This design was run with modified .lib files in place of the original ASAP7 PDK's. Gate delays, capacitances and power were changed (see the excerpt below), so these are not the results of the original ASAP7. The PDK's .lef, .gds and wire RC files are unchanged.

**config.mk**
```make
export PLATFORM = asap7
export DESIGN_NAME = vga_sync_gen
export DESIGN_NICKNAME = d
export VERILOG_FILES = /design/src/rtl/vga_sync_gen.sv
export SDC_FILE = /design/constraint.sdc
export NUM_CORES = 1
export LEC_CHECK = 0
export ABC_AREA = 1
export BC_NLDM_LIB_FILES = /design/modified/asap7sc7p5t_AO_RVT_FF_nldm_211120.lib /design/modified/asap7sc7p5t_INVBUF_RVT_FF_nldm_220122.lib /design/modified/asap7sc7p5t_OA_RVT_FF_nldm_211120.lib /design/modified/asap7sc7p5t_SIMPLE_RVT_FF_nldm_211120.lib /design/modified/asap7sc7p5t_SEQ_RVT_FF_nldm_220123.lib
export BUFFER_PORTS_ARGS = -buffer_cell BUFx2_ASAP7_75t_R
export CORE_MARGIN = 1
export CORE_UTILIZATION = 35
export CORNER = BC
export DETAILED_ROUTE_END_ITERATION = 10
export PLACE_DENSITY = 0.64
export SLEW_MARGIN = 15
export SYNTH_ARGS = -nofsm -noshare
export SYNTH_HDL_FRONTEND = slang
export SYNTH_SLANG_ARGS = --single-unit
```
**constraint.sdc**
```tcl
# times in ps, capacitances in fF
create_clock -name clk -period 400 [get_ports clk]
set_input_delay 60 -clock clk [delete_from_list [all_inputs] [get_ports clk]]
set_output_delay 60 -clock clk [all_outputs]
set_load 2 [all_outputs]
```
**src/rtl/vga_sync_gen.sv**
```systemverilog
// VGA sync generator: pixel enable, free-running x/y, registered syncs, video_on decode.
// x/y/hsync/vsync update together on the p_tick edge; video_on is combinational; no backpressure.
module vga_sync_gen #(
    parameter int CLK_DIV = 4,
    parameter int H_DISP  = 640,
    parameter int H_FP    = 16,
    parameter int H_SYNC  = 96,
    parameter int H_BP    = 48,
    parameter int V_DISP  = 480,
    parameter int V_FP    = 10,
    parameter int V_SYNC  = 2,
    parameter int V_BP    = 33
) (
    input  logic       clk,
    input  logic       reset,
    output logic       p_tick,
    output logic [9:0] x,
    output logic [9:0] y,
    output logic       video_on,
    output logic       hsync,
    output logic       vsync
);

    localparam int H_TOTAL = H_DISP + H_FP + H_SYNC + H_BP;
    localparam int V_TOTAL = V_DISP + V_FP + V_SYNC + V_BP;
    localparam int DIV_W   = (CLK_DIV > 1) ? $clog2(CLK_DIV) : 1;

    localparam logic [DIV_W-1:0] DIV_LAST = DIV_W'(CLK_DIV - 1);
    localparam logic [9:0] H_LAST   = 10'(H_TOTAL - 1);
    localparam logic [9:0] V_LAST   = 10'(V_TOTAL - 1);
    localparam logic [9:0] H_VIS    = 10'(H_DISP);
    localparam logic [9:0] V_VIS    = 10'(V_DISP);
    localparam logic [9:0] HS_FIRST = 10'(H_DISP + H_FP);
    localparam logic [9:0] HS_LAST  = 10'(H_DISP + H_FP + H_SYNC - 1);
    localparam logic [9:0] VS_FIRST = 10'(V_DISP + V_FP);
    localparam logic [9:0] VS_LAST  = 10'(V_DISP + V_FP + V_SYNC - 1);

    logic [DIV_W-1:0] div;
    logic [9:0]       x_next;
    logic [9:0]       y_next;
    logic             hsync_next;
    logic             vsync_next;

    // Decoded from the divider register so the enable can never stretch.
    assign p_tick = (div == DIV_LAST);

    always_comb begin
        x_next = x;
        y_next = y;
        if (x == H_LAST) begin
            x_next = '0;
            y_next = (y == V_LAST) ? '0 : y + 10'd1;
        end else begin
            x_next = x + 10'd1;
        end
    end

    // Syncs are computed from the next counts so they land on the same edge as x/y.
    assign hsync_next = !((x_next >= HS_FIRST) && (x_next <= HS_LAST));
    assign vsync_next = !((y_next >= VS_FIRST) && (y_next <= VS_LAST));

    always_ff @(posedge clk or negedge reset) begin
        if (!reset) begin
            div   <= '0;
            x     <= '0;
            y     <= '0;
            hsync <= 1'b1;
            vsync <= 1'b1;
        end else begin
            div <= p_tick ? '0 : div + 1'b1;
            if (p_tick) begin
                x     <= x_next;
                y     <= y_next;
                hsync <= hsync_next;
                vsync <= vsync_next;
            end
        end
    end

    assign video_on = (x < H_VIS) && (y < V_VIS);

endmodule

```
**asap7_excerpts/config.mk**
```make
# Some lines of asap7/config.mk
# A value set with ?= is a default, which the design's own settings replace.
export DONT_USE_CELLS          = *x1p*_ASAP7* *xp*_ASAP7*
export DONT_USE_CELLS          += SDF* ICG*
export IO_PLACER_H             ?= M4
export IO_PLACER_V             ?= M5
export PLACE_DENSITY ?= 0.60
export MIN_ROUTING_LAYER       ?= M2
export MIN_CLK_ROUTING_LAYER   ?= M4
export MAX_ROUTING_LAYER       ?= M7
```
**asap7_excerpts/tech.lef**
```lef
# Some lines of asap7/lef/asap7_tech_1x_201209.lef
LAYER M1
  TYPE ROUTING ;
  DIRECTION VERTICAL ;
  PITCH 0.036 ;
  WIDTH 0.018 ;
END M1
LAYER M2
  TYPE ROUTING ;
  DIRECTION HORIZONTAL ;
  WIDTH 0.018 ;
  PITCH 0.045 0.036 ;
END M2
LAYER M3
  TYPE ROUTING ;
  DIRECTION VERTICAL ;
  PITCH 0.036 ;
  WIDTH 0.018 ;
END M3
LAYER M4
  TYPE ROUTING ;
  DIRECTION HORIZONTAL ;
  PITCH 0.048 ;
  WIDTH 0.024 ;
END M4
LAYER M5
  TYPE ROUTING ;
  DIRECTION VERTICAL ;
  PITCH 0.048 ;
  WIDTH 0.024 ;
END M5
LAYER M6
  TYPE ROUTING ;
  DIRECTION HORIZONTAL ;
  PITCH 0.064 ;
  WIDTH 0.032 ;
END M6
LAYER M7
  TYPE ROUTING ;
  DIRECTION VERTICAL ;
  PITCH 0.064 ;
  WIDTH 0.032 ;
  TYPE ROUTING ;
  DIRECTION VERTICAL ;
END M7
# Some lines of asap7/lef/asap7sc7p5t_28_R_1x_220121a.lef
SITE asap7sc7p5t
  CLASS CORE ;
  SIZE 0.054 BY 0.270 ;
END asap7sc7p5t
```
**asap7_excerpts/setRC.tcl**
```tcl
# Some lines of asap7/setRC.tcl
# Resistance in kohm and capacitance in fF, per um of wire. Final timing uses extracted values instead.
set_layer_rc -layer M2 -resistance 4.62311E-02 -capacitance 1.84542E-01
set_layer_rc -layer M3 -resistance 3.63251E-02 -capacitance 1.53955E-01
set_layer_rc -layer M4 -resistance 2.03083E-02 -capacitance 1.89434E-01
set_layer_rc -layer M5 -resistance 1.93005E-02 -capacitance 1.71593E-01
set_layer_rc -layer M6 -resistance 1.18619E-02 -capacitance 1.76146E-01
set_layer_rc -layer M7 -resistance 1.25311E-02 -capacitance 1.47030E-01
set_wire_rc -signal -resistance 3.23151E-02 -capacitance 1.73323E-01
set_wire_rc -clock -resistance 5.13971E-02 -capacitance 1.44549E-01
```
**asap7_excerpts/modified/cells.lib**
```liberty
/* modified .lib (not the original values) */
/* An excerpt, not the whole library; the values are the modified ones that the flow read. Cells:
   for some kinds of gate, the type with the most total area after synthesis of run 1. Some cells of
   the worst setup path after synthesis of run 1 are included. Delay tables are given for some arcs
   of that path, cut to the rows and columns near its slews and loads. Further tables are examples,
   with their first few index points only. All files have the units and conditions of the first.
   Other cells, attributes and tables are omitted. */
/* /design/modified/asap7sc7p5t_AO_RVT_FF_nldm_211120.lib (modified) */
library (asap7sc7p5t_AO_RVT_FF_nldm_211120) {
  delay_model : table_lookup;
  capacitive_load_unit (1,ff);
  leakage_power_unit : "1pW";
  time_unit : "1ps";
  voltage_unit : "1V";
  input_threshold_pct_fall : 50;
  input_threshold_pct_rise : 50;
  nom_voltage : 0.77;
  output_threshold_pct_fall : 50;
  output_threshold_pct_rise : 50;
  slew_lower_threshold_pct_fall : 10;
  slew_lower_threshold_pct_rise : 10;
  slew_upper_threshold_pct_fall : 90;
  slew_upper_threshold_pct_rise : 90;
  lu_table_template (delay_template_7x7_x1) {
    variable_1 : input_net_transition;
    variable_2 : total_output_net_capacitance;
  }
  cell (AO21x1_ASAP7_75t_R) {
    area : 0.08748;
    leakage_power () {
      value : 69.7128;
    }
    pin (Y) {
      direction : output;
      function : "(A1 * A2) + (B)";
      max_capacitance : 46.08;
      timing () {
        related_pin : "A1";
        timing_sense : positive_unate;
        timing_type : combinational;
        cell_rise (delay_template_7x7_x1) {
          index_1 ("5, 10");
          index_2 ("0.72, 1.44, 2.88");
          values ( \
            "18.5813, 22.0092, 28.149", \
            "19.9044, 23.3378, 29.4695" \
          );
        }
      }
    }
    pin (A1) {
      direction : input;
      capacitance : 0.79981;
      rise_capacitance : 0.79981;
      fall_capacitance : 0.78896;
    }
    pin (A2) {
      direction : input;
      capacitance : 0.818083;
      rise_capacitance : 0.818083;
      fall_capacitance : 0.817861;
    }
    pin (B) {
      direction : input;
      capacitance : 0.818457;
      rise_capacitance : 0.808595;
      fall_capacitance : 0.818457;
    }
  }
}
/* /design/modified/asap7sc7p5t_INVBUF_RVT_FF_nldm_220122.lib (modified) */
library (asap7sc7p5t_INVBUF_RVT_FF_nldm_211120) {
  lu_table_template (delay_template_7x7_x1) {
    variable_1 : input_net_transition;
    variable_2 : total_output_net_capacitance;
  }
  cell (BUFx2_ASAP7_75t_R) {
    area : 0.0729;
    leakage_power () {
      value : 133.947;
    }
    pin (Y) {
      direction : output;
      function : "A";
      max_capacitance : 92.16;
      timing () {
        related_pin : "A";
        timing_sense : positive_unate;
        timing_type : combinational;
        cell_rise (delay_template_7x7_x1) {
          index_1 ("5, 10, 20");
          index_2 ("1.44, 2.88, 5.76");
          values ( \
            "17.3246, 20.4468, 25.9833", \
            "19.4062, 22.5206, 28.0604", \
            "23.0954, 26.1903, 31.7161" \
          );
        }
      }
    }
    pin (A) {
      direction : input;
      capacitance : 0.617435;
      rise_capacitance : 0.617435;
      fall_capacitance : 0.617075;
    }
  }
  cell (INVx1_ASAP7_75t_R) {
    area : 0.04374;
    leakage_power () {
      value : 30.3331;
    }
    pin (Y) {
      direction : output;
      function : "!A";
      max_capacitance : 46.08;
    }
    pin (A) {
      direction : input;
      capacitance : 0.847808;
      rise_capacitance : 0.847761;
      fall_capacitance : 0.847808;
    }
  }
  cell (INVx2_ASAP7_75t_R) {
    area : 0.05832;
    pin (Y) {
      direction : output;
      function : "!A";
      max_capacitance : 92.16;
      timing () {
        related_pin : "A";
        timing_sense : negative_unate;
        timing_type : combinational;
        cell_fall (delay_template_7x7_x1) {
          index_1 ("20, 40");
          index_2 ("1.44, 2.88, 5.76");
          values ( \
            "10.7526, 15.0638, 21.651", \
            "13.4942, 19.3205, 28.1159" \
          );
        }
      }
    }
    pin (A) {
      direction : input;
      capacitance : 1.63736;
      rise_capacitance : 1.63617;
      fall_capacitance : 1.63736;
    }
  }
}
/* /design/modified/asap7sc7p5t_OA_RVT_FF_nldm_211120.lib (modified) */
library (asap7sc7p5t_OA_RVT_FF_nldm_211120) {
  lu_table_template (delay_template_7x7_x1) {
    variable_1 : input_net_transition;
    variable_2 : total_output_net_capacitance;
  }
  cell (OA21x2_ASAP7_75t_R) {
    area : 0.10206;
    leakage_power () {
      value : 138.52;
    }
    pin (Y) {
      direction : output;
      function : "(A1 * B) + (A2 * B)";
      max_capacitance : 92.16;
      timing () {
        related_pin : "A1";
        timing_sense : positive_unate;
        timing_type : combinational;
        cell_rise (delay_template_7x7_x1) {
          index_1 ("5, 10");
          index_2 ("1.44, 2.88");
          values ( \
            "25.2482, 29.3333", \
            "27.6074, 31.6934" \
          );
        }
      }
    }
    pin (A1) {
      direction : input;
      capacitance : 0.661642;
      rise_capacitance : 0.652828;
      fall_capacitance : 0.661642;
    }
    pin (A2) {
      direction : input;
      capacitance : 0.693884;
      rise_capacitance : 0.693884;
      fall_capacitance : 0.69381;
    }
    pin (B) {
      direction : input;
      capacitance : 0.680863;
      rise_capacitance : 0.680863;
      fall_capacitance : 0.6733;
    }
  }
}
/* /design/modified/asap7sc7p5t_SIMPLE_RVT_FF_nldm_211120.lib (modified) */
library (asap7sc7p5t_SIMPLE_RVT_FF_nldm_250407) {
  lu_table_template (delay_template_7x7) {
    variable_1 : input_net_transition;
    variable_2 : total_output_net_capacitance;
  }
  power_lut_template (power_template_7x7) {
    variable_1 : input_transition_time;
    variable_2 : total_output_net_capacitance;
  }
  cell (AND2x2_ASAP7_75t_R) {
    area : 0.08748;
    cell_leakage_power : 146.223;
    leakage_power () {
      value : 146.223;
    }
    pin (Y) {
      direction : output;
      function : "(A * B)";
      max_capacitance : 92.16;
      timing () {
        related_pin : "A";
        timing_sense : positive_unate;
        timing_type : combinational;
        cell_rise (delay_template_7x7) {
          index_1 ("5, 10, 20");
          index_2 ("1.44, 2.88");
          values ( \
            "23.0159, 26.9569", \
            "24.5521, 28.4894", \
            "27.2938, 31.2519" \
          );
        }
      }
    }
    pin (A) {
      direction : input;
      capacitance : 0.599459;
      rise_capacitance : 0.599459;
      fall_capacitance : 0.58749;
    }
    pin (B) {
      direction : input;
      capacitance : 0.611632;
      rise_capacitance : 0.610707;
      fall_capacitance : 0.611632;
    }
  }
  cell (NAND2x1_ASAP7_75t_R) {
    area : 0.08748;
    cell_leakage_power : 127.79;
    leakage_power () {
      value : 127.79;
    }
    pin (Y) {
      direction : output;
      function : "(!A) + (!B)";
      max_capacitance : 46.08;
    }
    pin (A) {
      direction : input;
      capacitance : 1.18688;
      rise_capacitance : 1.18688;
      fall_capacitance : 1.14984;
    }
    pin (B) {
      direction : input;
      capacitance : 1.1886;
      rise_capacitance : 1.18683;
      fall_capacitance : 1.1886;
    }
  }
  cell (NAND3x2_ASAP7_75t_R) {
    area : 0.2916;
    pin (Y) {
      direction : output;
      function : "(!A) + (!B) + (!C)";
      max_capacitance : 92.16;
      timing () {
        related_pin : "A";
        timing_sense : negative_unate;
        timing_type : combinational;
        cell_rise (delay_template_7x7) {
          index_1 ("10, 20");
          index_2 ("2.88, 5.76");
          values ( \
            "15.0273, 20.6065", \
            "19.1531, 25.0572" \
          );
        }
      }
    }
    pin (A) {
      direction : input;
      capacitance : 3.18021;
      rise_capacitance : 3.16906;
      fall_capacitance : 3.18021;
    }
    pin (B) {
      direction : input;
      capacitance : 3.10303;
      rise_capacitance : 3.10303;
      fall_capacitance : 3.00429;
    }
    pin (C) {
      direction : input;
      capacitance : 2.87903;
      rise_capacitance : 2.87903;
      fall_capacitance : 2.77203;
    }
  }
  cell (NOR2x1_ASAP7_75t_R) {
    area : 0.08748;
    cell_leakage_power : 60.5522;
    leakage_power () {
      value : 60.5522;
    }
    pin (Y) {
      direction : output;
      function : "(!A * !B)";
      max_capacitance : 46.08;
      internal_power () {
        related_pin : "B";
        rise_power (power_template_7x7) {
          index_1 ("5, 10, 20");
          index_2 ("0.72, 1.44");
          values ( \
            "0.530327, 0.542583", \
            "0.516701, 0.526865", \
            "0.514293, 0.51945" \
          );
        }
      }
    }
    pin (A) {
      direction : input;
      capacitance : 1.22017;
      rise_capacitance : 1.17908;
      fall_capacitance : 1.22017;
    }
    pin (B) {
      direction : input;
      capacitance : 1.23669;
      rise_capacitance : 1.23669;
      fall_capacitance : 1.2345;
    }
  }
  cell (NOR2x2_ASAP7_75t_R) {
    area : 0.1458;
    pin (Y) {
      direction : output;
      function : "(!A * !B)";
      max_capacitance : 92.16;
      timing () {
        related_pin : "B";
        timing_sense : negative_unate;
        timing_type : combinational;
        cell_fall (delay_template_7x7) {
          index_1 ("10, 20, 40, 80");
          index_2 ("1.44, 2.88, 5.76");
          values ( \
            "6.6305, 8.45179, 11.6949", \
            "8.22019, 10.6288, 14.4871", \
            "10.3471, 13.4781, 18.5223", \
            "13.1766, 17.2896, 23.9412" \
          );
        }
      }
    }
    pin (A) {
      direction : input;
      capacitance : 2.36131;
      rise_capacitance : 2.28343;
      fall_capacitance : 2.36131;
    }
    pin (B) {
      direction : input;
      capacitance : 2.49377;
      rise_capacitance : 2.49377;
      fall_capacitance : 2.48904;
    }
  }
  cell (OR4x1_ASAP7_75t_R) {
    area : 0.10206;
    cell_leakage_power : 118.825;
    leakage_power () {
      value : 118.825;
    }
    pin (Y) {
      direction : output;
      function : "(A) + (B) + (C) + (D)";
      max_capacitance : 46.08;
      timing () {
        related_pin : "A";
        timing_sense : positive_unate;
        timing_type : combinational;
        cell_rise (delay_template_7x7) {
          index_1 ("5, 10");
          index_2 ("0.72, 1.44");
          values ( \
            "16.1106, 19.437", \
            "18.4125, 21.7429" \
          );
        }
      }
    }
    pin (A) {
      direction : input;
      capacitance : 0.781747;
      rise_capacitance : 0.781747;
      fall_capacitance : 0.779902;
    }
    pin (B) {
      direction : input;
      capacitance : 0.730238;
      rise_capacitance : 0.716551;
      fall_capacitance : 0.730238;
    }
    pin (C) {
      direction : input;
      capacitance : 0.728677;
      rise_capacitance : 0.713603;
      fall_capacitance : 0.728677;
    }
    pin (D) {
      direction : input;
      capacitance : 0.750227;
      rise_capacitance : 0.733837;
      fall_capacitance : 0.750227;
    }
  }
  cell (TIEHIx1_ASAP7_75t_R) {
    area : 0.04374;
    cell_leakage_power : 0.726471;
    leakage_power () {
      value : 0.726471;
    }
    pin (H) {
      direction : output;
      function : "1";
    }
  }
  cell (XOR2x2_ASAP7_75t_R) {
    area : 0.16038;
    cell_leakage_power : 272.856;
    leakage_power () {
      value : 272.856;
    }
    pin (Y) {
      direction : output;
      function : "(A * !B) + (!A * B)";
      max_capacitance : 92.16;
      timing () {
        related_pin : "A";
        timing_sense : non_unate;
        timing_type : combinational;
        cell_rise (delay_template_7x7) {
          index_1 ("10, 20, 40");
          index_2 ("1.44, 2.88");
          values ( \
            "24.7122, 27.3169", \
            "27.2792, 29.886", \
            "31.0747, 33.661" \
          );
        }
      }
      internal_power () {
        related_pin : "B";
        rise_power (power_template_7x7) {
          index_1 ("5, 10");
          index_2 ("1.44, 2.88, 5.76");
          values ( \
            "0.800747, 0.80911, 0.822908", \
            "0.793165, 0.803218, 0.814136" \
          );
        }
      }
    }
    pin (A) {
      direction : input;
      capacitance : 1.01574;
      rise_capacitance : 0.937093;
      fall_capacitance : 1.01574;
    }
    pin (B) {
      direction : input;
      capacitance : 1.10337;
      rise_capacitance : 1.10337;
      fall_capacitance : 1.0967;
    }
  }
}
/* /design/modified/asap7sc7p5t_SEQ_RVT_FF_nldm_220123.lib (modified) */
library (asap7sc7p5t_SEQ_RVT_FF_nldm_220123) {
  lu_table_template (delay_template_7x7) {
    variable_1 : input_net_transition;
    variable_2 : total_output_net_capacitance;
  }
  power_lut_template (passive_power_template_7x1) {
    variable_1 : input_transition_time;
  }
  cell (DFFASRHQNx1_ASAP7_75t_R) {
    area : 0.37908;
    leakage_power () {
      value : 200.205;
    }
    pin (QN) {
      direction : output;
      function : "IQN";
      max_capacitance : 46.08;
      timing () {
        related_pin : "CLK";
        timing_sense : non_unate;
        timing_type : rising_edge;
        cell_fall (delay_template_7x7) {
          index_1 ("5, 10, 20");
          index_2 ("2.88, 5.76, 11.52, 23.04");
          values ( \
            "73.4079, 88.5321, 112.923, 156.464", \
            "75.8224, 90.9421, 115.332, 158.835", \
            "80.2256, 95.3461, 119.732, 163.227" \
          );
        }
      }
    }
    pin (CLK) {
      direction : input;
      capacitance : 0.538373;
      rise_capacitance : 0.538373;
      fall_capacitance : 0.538165;
      internal_power () {
        when : "(!D * !RESETN * !SETN * !QN)";
        rise_power (passive_power_template_7x1) {
          index_1 ("5, 10, 20");
          values ( \
            "0.17394, 0.171423, 0.168985" \
          );
        }
      }
    }
    pin (D) {
      direction : input;
      capacitance : 0.667069;
      rise_capacitance : 0.667069;
      fall_capacitance : 0.663947;
    }
    pin (RESETN) {
      direction : input;
      capacitance : 0.859113;
      rise_capacitance : 0.859113;
      fall_capacitance : 0.856324;
    }
    pin (SETN) {
      direction : input;
      capacitance : 1.24597;
      rise_capacitance : 1.24346;
      fall_capacitance : 1.24597;
    }
    ff (IQN,IQNN) {
      clear : "!SETN";
      clocked_on : "CLK";
      next_state : "!D";
      preset : "!RESETN";
    }
  }
}
```
(results with the modified .lib)
# Cells and area after synthesis of run 1, for the excerpt's cell types
synth_cells_by_type:
  columns: ["lib_cell", "n", "total_area_um2"]
  rows:
  - ["DFFASRHQNx1", 24, 9.098]
  - ["NOR2x1", 44, 3.849]
  - ["XOR2x2", 12, 1.925]
  - ["NAND2x1", 19, 1.662]
  - ["INVx1", 21, 0.919]
  - ["NOR2x2", 6, 0.875]
  - ["AO21x1", 8, 0.700]
  - ["OA21x2", 6, 0.612]
  - ["INVx2", 9, 0.525]
  - ["AND2x2", 4, 0.350]
  - ["NAND3x2", 1, 0.292]
  - ["OR4x1", 2, 0.204]
  - ["BUFx2", 2, 0.146]
  - ["TIEHIx1", 1, 0.044]
  - ["types not in the excerpt (10)", 29, 3.776]
  - ["total", 188, 24.976]

# Slew, load and delay along the worst setup path after synthesis of run 1
# Ideal clock, no wire load.
synth_launch:
  path_type: "register to register"
  launch_clk_at_ps: 0.0
synth_arcs:
  columns: ["lib_cell", "pins", "edges", "input_slew_ps", "fanout", "output_load_fF", "arc_delay_ps", "out_arrival_ps"]
  rows:
  - ["DFFASRHQNx1", "CLK->QN", "rise->fall", 0.0, 5, 7.34, 92.8, 92.8]
  - ["INVx4", "A->Y", "fall->rise", 74.9, 4, 5.75, 30.0, 122.8]
  - ["NOR2x2", "B->Y", "rise->fall", 37.1, 2, 4.37, 15.6, 138.4]
  - ["NAND3x2", "A->Y", "fall->rise", 19.7, 3, 3.61, 20.5, 158.9]
  - ["INVx2", "A->Y", "rise->fall", 37.7, 1, 2.24, 16.3, 175.2]
  - ["NAND2x2", "A->Y", "fall->rise", 20.3, 9, 13.04, 38.7, 213.9]
  - ["NOR2x2", "B->Y", "rise->fall", 61.1, 2, 2.20, 13.8, 227.6]
  - ["NAND2x1", "B->Y", "fall->rise", 16.5, 1, 0.94, 13.5, 241.2]
  - ["XOR2x2", "A->Y", "rise->rise", 25.3, 1, 0.67, 26.9, 268.1]
synth_path_end:
  arrival_ps: 268.1
  t_required_ps: 376.8
  path_slack_ps: 108.8

(results with the modified .lib)
==> results_dict.tcl, run 1 <==
set metrics [dict create \
    dp.final_hpwl_um 338 \
    skew_ps 5.55 \
    rsz0062_at_grt "no" \
    syn_area_per_cell_sq_um 0.133 \
    wl_per_cell_um 1.40 \
    fin_cells 299 \
    synth_area_sq_um 25.0 \
    wl_um 418 \
    grt_usage 0.0503 \
    row_count 30 \
    synth_warnings 1 \
    synth-seq-area-share 0.364 \
    num_antenna_cells 0 \
    crit_required_ps 340 \
    m4_length_um 28 \
    clock_latency_ps 54 \
    tightest_slew_ps 117 \
    fillCellCount 378 \
    report.final.setup_viol 0 \
    root_buffer "BUFx2" \
    vias 1557 \
    maxCapViolCount 0 \
    hold_path.class "input pin to asynchronous set/reset pin" \
    postRouteAntennaNets 0 \
    status "completed" \
    wl_m3_um 206 \
    grt_pass1_vias 1523 \
    overflow 0 \
    initial_core_util 0.368 \
    seqPwrFrac 0.374 \
    core_sq_um 67.8 \
    dieArea_sq_um 109 \
    yosys.area.top_type "DFFASRHQNx1" \
    grt_pass1_wl_um 702 \
    cpLargestDelayFamily "flip-flops" \
    post-route-min-period_ps 340 \
    ctsResizeCount 0 \
    htreeDepth 1 \
    peakVddDrop_mv 1.30 \
    p_int_w 0.0000395 \
    cts_setup_buffers 0 \
    dpl_cell_area_sq_um 29.5 \
    setup-tns-final_ps 0 \
    finalHoldViolations 0 \
    maxSlewViolCount 0 \
    synth.area.top_cells "DFFASRHQNx1, NOR2x1, XOR2x2, NAND2x1, NOR3x1" \
    synthCells 188 \
    dp_cells 295 \
    cp_slowest_cell "DFFASRHQNx1" \
    p_leak_nw 21.5 \
    cp_cell_sequence "AO21x1 -> OA211x2 -> BUFx2" \
    cts_tree "built" \
    yosysTopAreaCellShare 0.364 \
    worst_setup_path_end_kind "output pin" \
    layout-drive-gt1-share 0.331 \
    synthTopCellsByCount "NOR2x1, DFFASRHQNx1, INVx1, NAND2x1, XOR2x2" \
    drt-initial-drc-count 54 \
    ys_seq_elements 24 \
    path_clk_slew_ps 48 \
    gp_congestion 0.505 \
    clkPwrFrac 0.569 \
    drc_errors 0 \
    p_sw_w 0.0000366 \
    cts_buffer_depth 2 \
    fin_nets 242 \
    max_freq_mhz 2940 \
    hold_buffers 0 \
    viasPerCell 5.21 \
    die_height_um 10.4 \
    worstPathMaxFanout 5 \
    power_frac_comb 0.057 \
    critPathLaunchType "flip-flop" \
    fin_area_sq_um 29.8 \
    switching_share 0.481 \
    yosysUniqueCellTypes 24 \
    fin_crit_sh 0.850 \
    drt-m2-wl_um 167 \
    cpPeakStageDelay_ps 112 \
    area_growth_pct 19.3 \
    path_buf_inv 1 \
    cts.sinks 24 \
    total_power_w 0.0000761 \
    grt_max_degree 25 \
    port_buffers 25 \
    numCtsBuffers 3 \
    synth_most_common_cell "NOR2x1" \
    drtPass1Iterations 2 \
    relSlewSlack 0.633 \
    crit_type "flip-flop to output pin" \
    postSynth.asyncResetShare 1.00 \
    fin_util 0.439 \
    p_per_area_nw_per_um2 2560 \
    io_pins 26 \
    die_w_um 10.4 \
    cp_data_arrival_time_ps 280 \
    synth_ff_type "DFFASRHQNx1" \
]
-- flip-flops by register name (all words and copies together) (netlist names) --
name / count
x: 10
y: 10
div: 2
hsync: 1
vsync: 1
-- layer usage --
layer | GRT usage | part of all wire | vias to the layer above
M4 | 0.0147 | 0.067 | 20
M6 | 0 | 0 | 0
M2 | 0.112 | 0.40 | 824
M3 | 0.102 | 0.49 | 68
M1 | - | - | 645
M7 | 0 | 0 | -
M5 | 0.0168 | 0.038 | 0
-- cell families after synthesis --
group / count (synthesis) / share of synthesized area
XOR/XNOR: 12 / 0.0771
AND/OR/NAND/NOR: 92 / 0.384
AO/OA/AOI/OAI: 22 / 0.0928
flip-flops: 24 / 0.364
buffers and inverters: 37 / 0.0800
other: 1 / 0.00175
-- path summary, 6_finish.rpt --
path                         from        to  slack, ps  cells past startpoint
max                          x[7]  video_on         60                      3
min                         reset    div[1]          4                      1
max reg2reg                div[0]      y[8]         77                      7
min reg2reg                div[0]    div[0]         63                      0
max in group asynchronous   reset     hsync        323                      1
min in group clk           div[0]    div[0]         63                      0
-- through the flow --
| step | hold slack [ps] | worst slack [ps] |
|---|---|---|
| 2_1_floorplan | 19.5 | 109 |
| 3_3_place_gp | 67.0 | 94.8 |
| 3_5_place_dp | 68.3 | 88.6 |
| 4_1_cts | 4.75 | 56.7 |
| 5_1_grt | 6.45 | 51.3 |
| 6_report | 3.77 | 60.0 |
-- layout make-up --
type / instances / area [sq um] / share of cell area
clock buffer: 3 / 0.219 / 0.00734
clock inverter: 1 / 0.0729 / 0.00245
inverter: 35 / 1.85 / 0.0622
multi-input combinational: 126 / 13.8 / 0.465
sequential: 24 / 9.10 / 0.305
tap: 60 / 1.75 / 0.0587
tie: 24 / 1.05 / 0.0352
timing repair buffer: 26 / 1.91 / 0.0641
-- layout by cell type (no fill, tap or decap), drive strengths merged --
cell type  instances
DFFASRHQN         24
OR4                2
NAND3              3
AOI22              3
XOR2              12
AND3               2
AO21               9
NAND2             23
NOR3               8
OA211              1
INV               36
TIEHI             24
OAI21              3
NOR2              50
OA21               6
BUF               29
AND2               4
-- power by group through the flow --
stage          registers, W  clock network [W]   logic (W)
2_1_floorplan     0.0000293                  0  0.00000217
3_3_place_gp      0.0000294                  0  0.00000430
3_5_place_dp      0.0000294                  0  0.00000434
4_1_cts           0.0000285          0.0000445  0.00000433
5_1_grt           0.0000286          0.0000461  0.00000483
6_report          0.0000285          0.0000433  0.00000434
No activity file was read; power rests on OpenSTA's default activity.
==> run 2, diff against run 1 <==
CTS_BUF_LIST = BUFx16f_ASAP7_75t_R   (was default)
(results with the modified .lib)
==> run 2 against run 1 <==
Effect of this change:
- sequential share of layout area is 0.74 points lower
- via count is 1.2% higher
- critical path type is now flip-flop to flip-flop
- non-clock buffer count stayed put
- power is 76% higher
- global-route usage hardly changed
- first-iteration DRC count is 13% lower
- final area is 2.5% higher
==> results_dict.tcl, run 2 (same netlist as run 1, synthesis figures left out) <==
set metrics [dict create \
    crit_required_ps 421 \
    post-route-min-period_ps 316 \
    cp_data_arrival_time_ps 337 \
    viasPerCell 5.27 \
    layout-drive-gt1-share 0.331 \
    drt-m2-wl_um 168 \
    pre_cts_slack_ps 88.6 \
    setup-tns-final_ps 0 \
    worst_setup_path_end_kind "flip-flop" \
    grt_usage 0.0506 \
    drc_errors 0 \
    cp_cell_sequence "NOR2x1 -> NAND2x2 -> INVx4 -> NAND2x2 -> NOR2x2 -> NAND2x1 -> XOR2x2" \
    path_clk_slew_ps 14 \
    grt_pass1_wl_um 703 \
    grt_pass1_vias 1533 \
    htreeDepth 1 \
    relSlewSlack 0.632 \
    postRouteAntennaNets 0 \
    row_count 30 \
    maxSlewViolCount 0 \
    root_buffer "BUFx16f" \
    rsz0062_at_grt "no" \
    numCtsBuffers 3 \
    max_freq_mhz 3160 \
    wl_m3_um 209 \
    ctsResizeCount 0 \
    skew_ps 2.91 \
    fillCellCount 371 \
    worstPathMaxFanout 12 \
    die_w_um 10.4 \
    cts_buffer_depth 2 \
    fin_crit_sh 0.791 \
    status "completed" \
    io_pins 26 \
    cp_common_cell "NAND2x2" \
    finalHoldViolations 0 \
    cts.sinks 24 \
    final_common_cell "NOR2x1" \
    wl_um 423 \
    fin_ws_ps 83.6 \
    cpPeakStageDelay_ps 79 \
    reg2reg_from "div[0]" \
    cts_setup_buffers 0 \
    hold_path.class "input pin to asynchronous set/reset pin" \
    cp_slowest_cell "DFFASRHQNx1" \
    mostFrequentLayoutCells "NOR2x1, BUFx2, DFFASRHQNx1, TIEHIx1, INVx1" \
    hold_buffers 0 \
    maxCapViolCount 0 \
    vias 1576 \
    overflow 0 \
    dieArea_sq_um 109 \
    port_buffers 25 \
    tightest_slew_ps 118 \
    m4_length_um 30 \
    reg2reg_depth 7 \
    drtPass1Iterations 2 \
    report.final.setup_viol 0 \
    timing.rr.end "y[8]" \
    dp.final_hpwl_um 338 \
    area_growth_pct 22.2 \
    holdWs_ps 26.7 \
    cts_tree "built" \
    initial_core_util 0.368 \
    clock_latency_ps 41 \
    crit_type "flip-flop to flip-flop" \
    fin_util 0.450 \
    p_leak_nw 22.8 \
    rrSetupSlack_ps 84 \
    top_regs "x x10, y x10, div x2" \
    core_sq_um 67.8 \
    critPathLaunchType "flip-flop" \
    die_height_um 10.4 \
    grt_max_degree 25 \
    p_per_area_nw_per_um2 4380 \
    gp_congestion 0.505 \
    wl_per_cell_um 1.41 \
    peakVddDrop_mv 2.27 \
    num_antenna_cells 0 \
    drt-initial-drc-count 47 \
    fin_nets 242 \
]
==> run 2: cell count changes in the layout (fill, tap and decap cells not counted) <==
| cell | previous run | this run |
|---|---|---|
| BUFx16f | 0 | 3 |
| BUFx2 | 28 | 25 |
==> run 2: how the worst max path moves through the flow <==
stage           start       end  slack, ps  depth (start not counted)
6_report       div[0]      y[8]         84                          7
5_1_grt        div[0]      y[8]         72                          7
4_1_cts          x[7]  video_on         81                          3
3_5_place_dp   div[0]      y[8]         89                          7
3_3_place_gp   div[0]      y[8]         95                          7
2_1_floorplan    x[7]      y[8]        109                          8
==> run 2: layout make-up <==
class	instances	area (sq um)	area share
clock buffers	3	0.962	0.0315
clock inverters	1	0.0729	0.00239
well taps	60	1.75	0.0573
flip-flops and latches	24	9.10	0.298
inverters	35	1.85	0.0606
repair buffers	26	1.91	0.0626
multi-input cells	126	13.8	0.453
tie cells	24	1.05	0.0344
==> run 2: report_power, final <==
| group | internal, W | switching (W) | leakage, nW |
|---|---|---|---|
| clock network | 0.0000621 | 0.0000386 | 1.55 |
| registers | 0.0000286 | 0 | 2.68 |
| logic | 0.000000164 | 0.00000416 | 18.5 |
| total | 0.0000909 | 0.0000428 | 22.8 |
==> run 2: worst max-delay path, delay by kind of cell (launching register included) <==
kind,cells,cell delay [ps]
flip-flops,1,79
XOR/XNOR,1,27
buffers and inverters,1,18
AND/OR/NAND/NOR,5,168
==> run 2: metal layers <==
metal,vias up,share of wire,global-route usage
M3,74,0.49,0.102
M7,-,0,0
M6,0,0,0
M2,838,0.40,0.112
M5,0,0.035,0.0168
M1,645,-,-
M4,19,0.071,0.0158
==> run 2: metrics by stage <==
stage	std cells	cell area (sq um)	power, W
2_1_floorplan	211	26.0	0.0000315
3_3_place_gp	295	29.5	0.0000337
3_5_place_dp	295	29.5	0.0000337
4_1_cts	299	30.5	0.000135
5_1_grt	299	30.5	0.000137
6_report	299	30.5	0.000134
==> run 3, diff against run 2 <==
PLACE_DENSITY = 0.66   (was 0.64)
clock period = 280 ps   (was 400 ps; I/O delays follow)
(results with the modified .lib)
==> run 3 against run 2 <==
Effect of this change:
- maximum frequency up 16%
- first-iteration DRC count down 36%
- sequential share of layout area shrank 3.5 points
- global-route usage increased by 0.38 points
- die area unchanged
- via count increased by 11%
- sequential cell count is the same
- non-clock buffer count is 42 higher
==> results_dict.tcl, run 3 (same netlist as run 1, synthesis figures left out) <==
set metrics [dict create \
    final_common_cell "NOR2x1" \
    skew_ps 2.39 \
    die_w_um 10.4 \
    drt-initial-drc-count 30 \
    worst_setup_path_end_kind "flip-flop" \
    fillCellCount 394 \
    dp_cells 327 \
    total_power_w 0.000187 \
    drtPass1Iterations 3 \
    dpl_cell_area_sq_um 32.5 \
    fin_crit_sh 0.978 \
    cts_buffer_depth 2 \
    rsz0062_at_grt "yes" \
    drc_errors 0 \
    core_sq_um 67.8 \
    cp_common_cell "NOR2x1" \
    row_count 30 \
    post-route-min-period_ps 274 \
    tightest_slew_ps 118 \
    io_pins 26 \
    grt_max_degree 25 \
    dieArea_sq_um 109 \
    p_leak_nw 32.7 \
    area_growth_pct 38.5 \
    fin_area_sq_um 34.6 \
    p_per_area_nw_per_um2 5400 \
    grt_pass1_vias 1719 \
    critPathLaunchType "flip-flop" \
    fin_nets 284 \
    path_clk_slew_ps 13 \
    mostFrequentLayoutCells "NOR2x1, BUFx3, DFFASRHQNx1, TIEHIx1, BUFx2" \
    cpPeakStageDelay_ps 89 \
    dp.final_hpwl_um 368 \
    htreeDepth 1 \
    port_buffers 25 \
    wl_per_cell_um 1.37 \
    worstPathMaxFanout 3 \
    finalHoldViolations 0 \
    viasPerCell 5.15 \
    gp_congestion 0.500 \
    grt_usage 0.0544 \
    hold_path.class "input pin to asynchronous set/reset pin" \
    peakVddDrop_mv 2.79 \
    cts.sinks 24 \
    top_regs "x x10, y x10, div x2" \
    crit_type "flip-flop to flip-flop" \
    layout-drive-gt1-share 0.441 \
    wl_um 468 \
    fin_cells 341 \
    cp_slowest_cell "DFFASRHQNx1" \
    maxCapViolCount 0 \
    initial_core_util 0.368 \
    root_buffer "BUFx16f" \
    maxSlewViolCount 0 \
    clock_latency_ps 40 \
    die_height_um 10.4 \
    grt_pass1_wl_um 764 \
    status "completed" \
    cpLargestDelayFamily "simple AND/OR/NAND/NOR gates" \
    vias 1755 \
    cts_tree "built" \
    cp_data_arrival_time_ps 293 \
    report.final.setup_viol 0 \
    fin_ws_ps 6.13 \
    numCtsBuffers 3 \
    pre_cts_slack_ps 5.83 \
    cp_cell_sequence "NOR2x2 -> NAND2x2 -> BUFx6f -> NOR2x1 -> XOR2x2 -> NOR2x1 -> NOR2x1 -> NOR3x1 -> NAND2x1 -> NOR2x1 -> NOR2x1" \
    relSlewSlack 0.633 \
    num_antenna_cells 0 \
    max_freq_mhz 3650 \
    overflow 0 \
    postRouteAntennaNets 0 \
    crit_required_ps 299 \
    path_buf_inv 1 \
]
## run 3: stage by stage
stage / util / setup TNS (ps) / hold slack [ps]
3_5_place_dp: 0.480 / 0 / 55.9
6_report: 0.510 / 0 / 9.81
3_3_place_gp: 0.480 / 0 / 55.3
2_1_floorplan: - / -26.2 / 1.51
5_1_grt: 0.510 / -1.73 / 12.5
4_1_cts: 0.497 / 0 / 10.2
## run 3: final cells by class
cell class,instances,area [sq um],area share
clock inverters,1,0.0437,0.00126
multi-input cells,126,14.0,0.406
repair buffers,68,5.77,0.167
inverters,35,1.88,0.0544
clock buffers,3,0.962,0.0278
well taps,60,1.75,0.0506
flip-flops and latches,24,9.10,0.263
tie cells,24,1.05,0.0304
## run 3: worst paths after layout
kind | from | to | slack, ps | cells after the start
max | y[0] | vsync | 6 | 11
min | reset | x[7] | 10 | 1
max reg2reg | y[0] | vsync | 6 | 11
min reg2reg | div[0] | div[0] | 60 | 0
max in group asynchronous | reset | vsync | 198 | 1
min in group clk | div[0] | div[0] | 60 | 0
## run 3: where the power goes
group / leakage [nW] / switching, W / internal (W)
clock network: 1.52 / 0.0000519 / 0.0000877
registers: 2.68 / 0 / 0.0000409
logic: 28.5 / 0.00000601 / 0.000000234
## run 3: per-layer routing
layer	wire (um)	global-route usage	vias up
M5	14	0.0172	0
M4	25	0.0129	18
M1	-	-	729
M7	0	0	-
M6	0	0	0
M3	234	0.113	55
M2	193	0.121	953
## run 3: timing repair
item	in CTS	in global routing
setup buffers	2	8
endpoints found under the hold margin	0	0
endpoints found under the setup margin	1	6
hold buffers	0	0
resized for setup	0	3
pin swaps	0	4
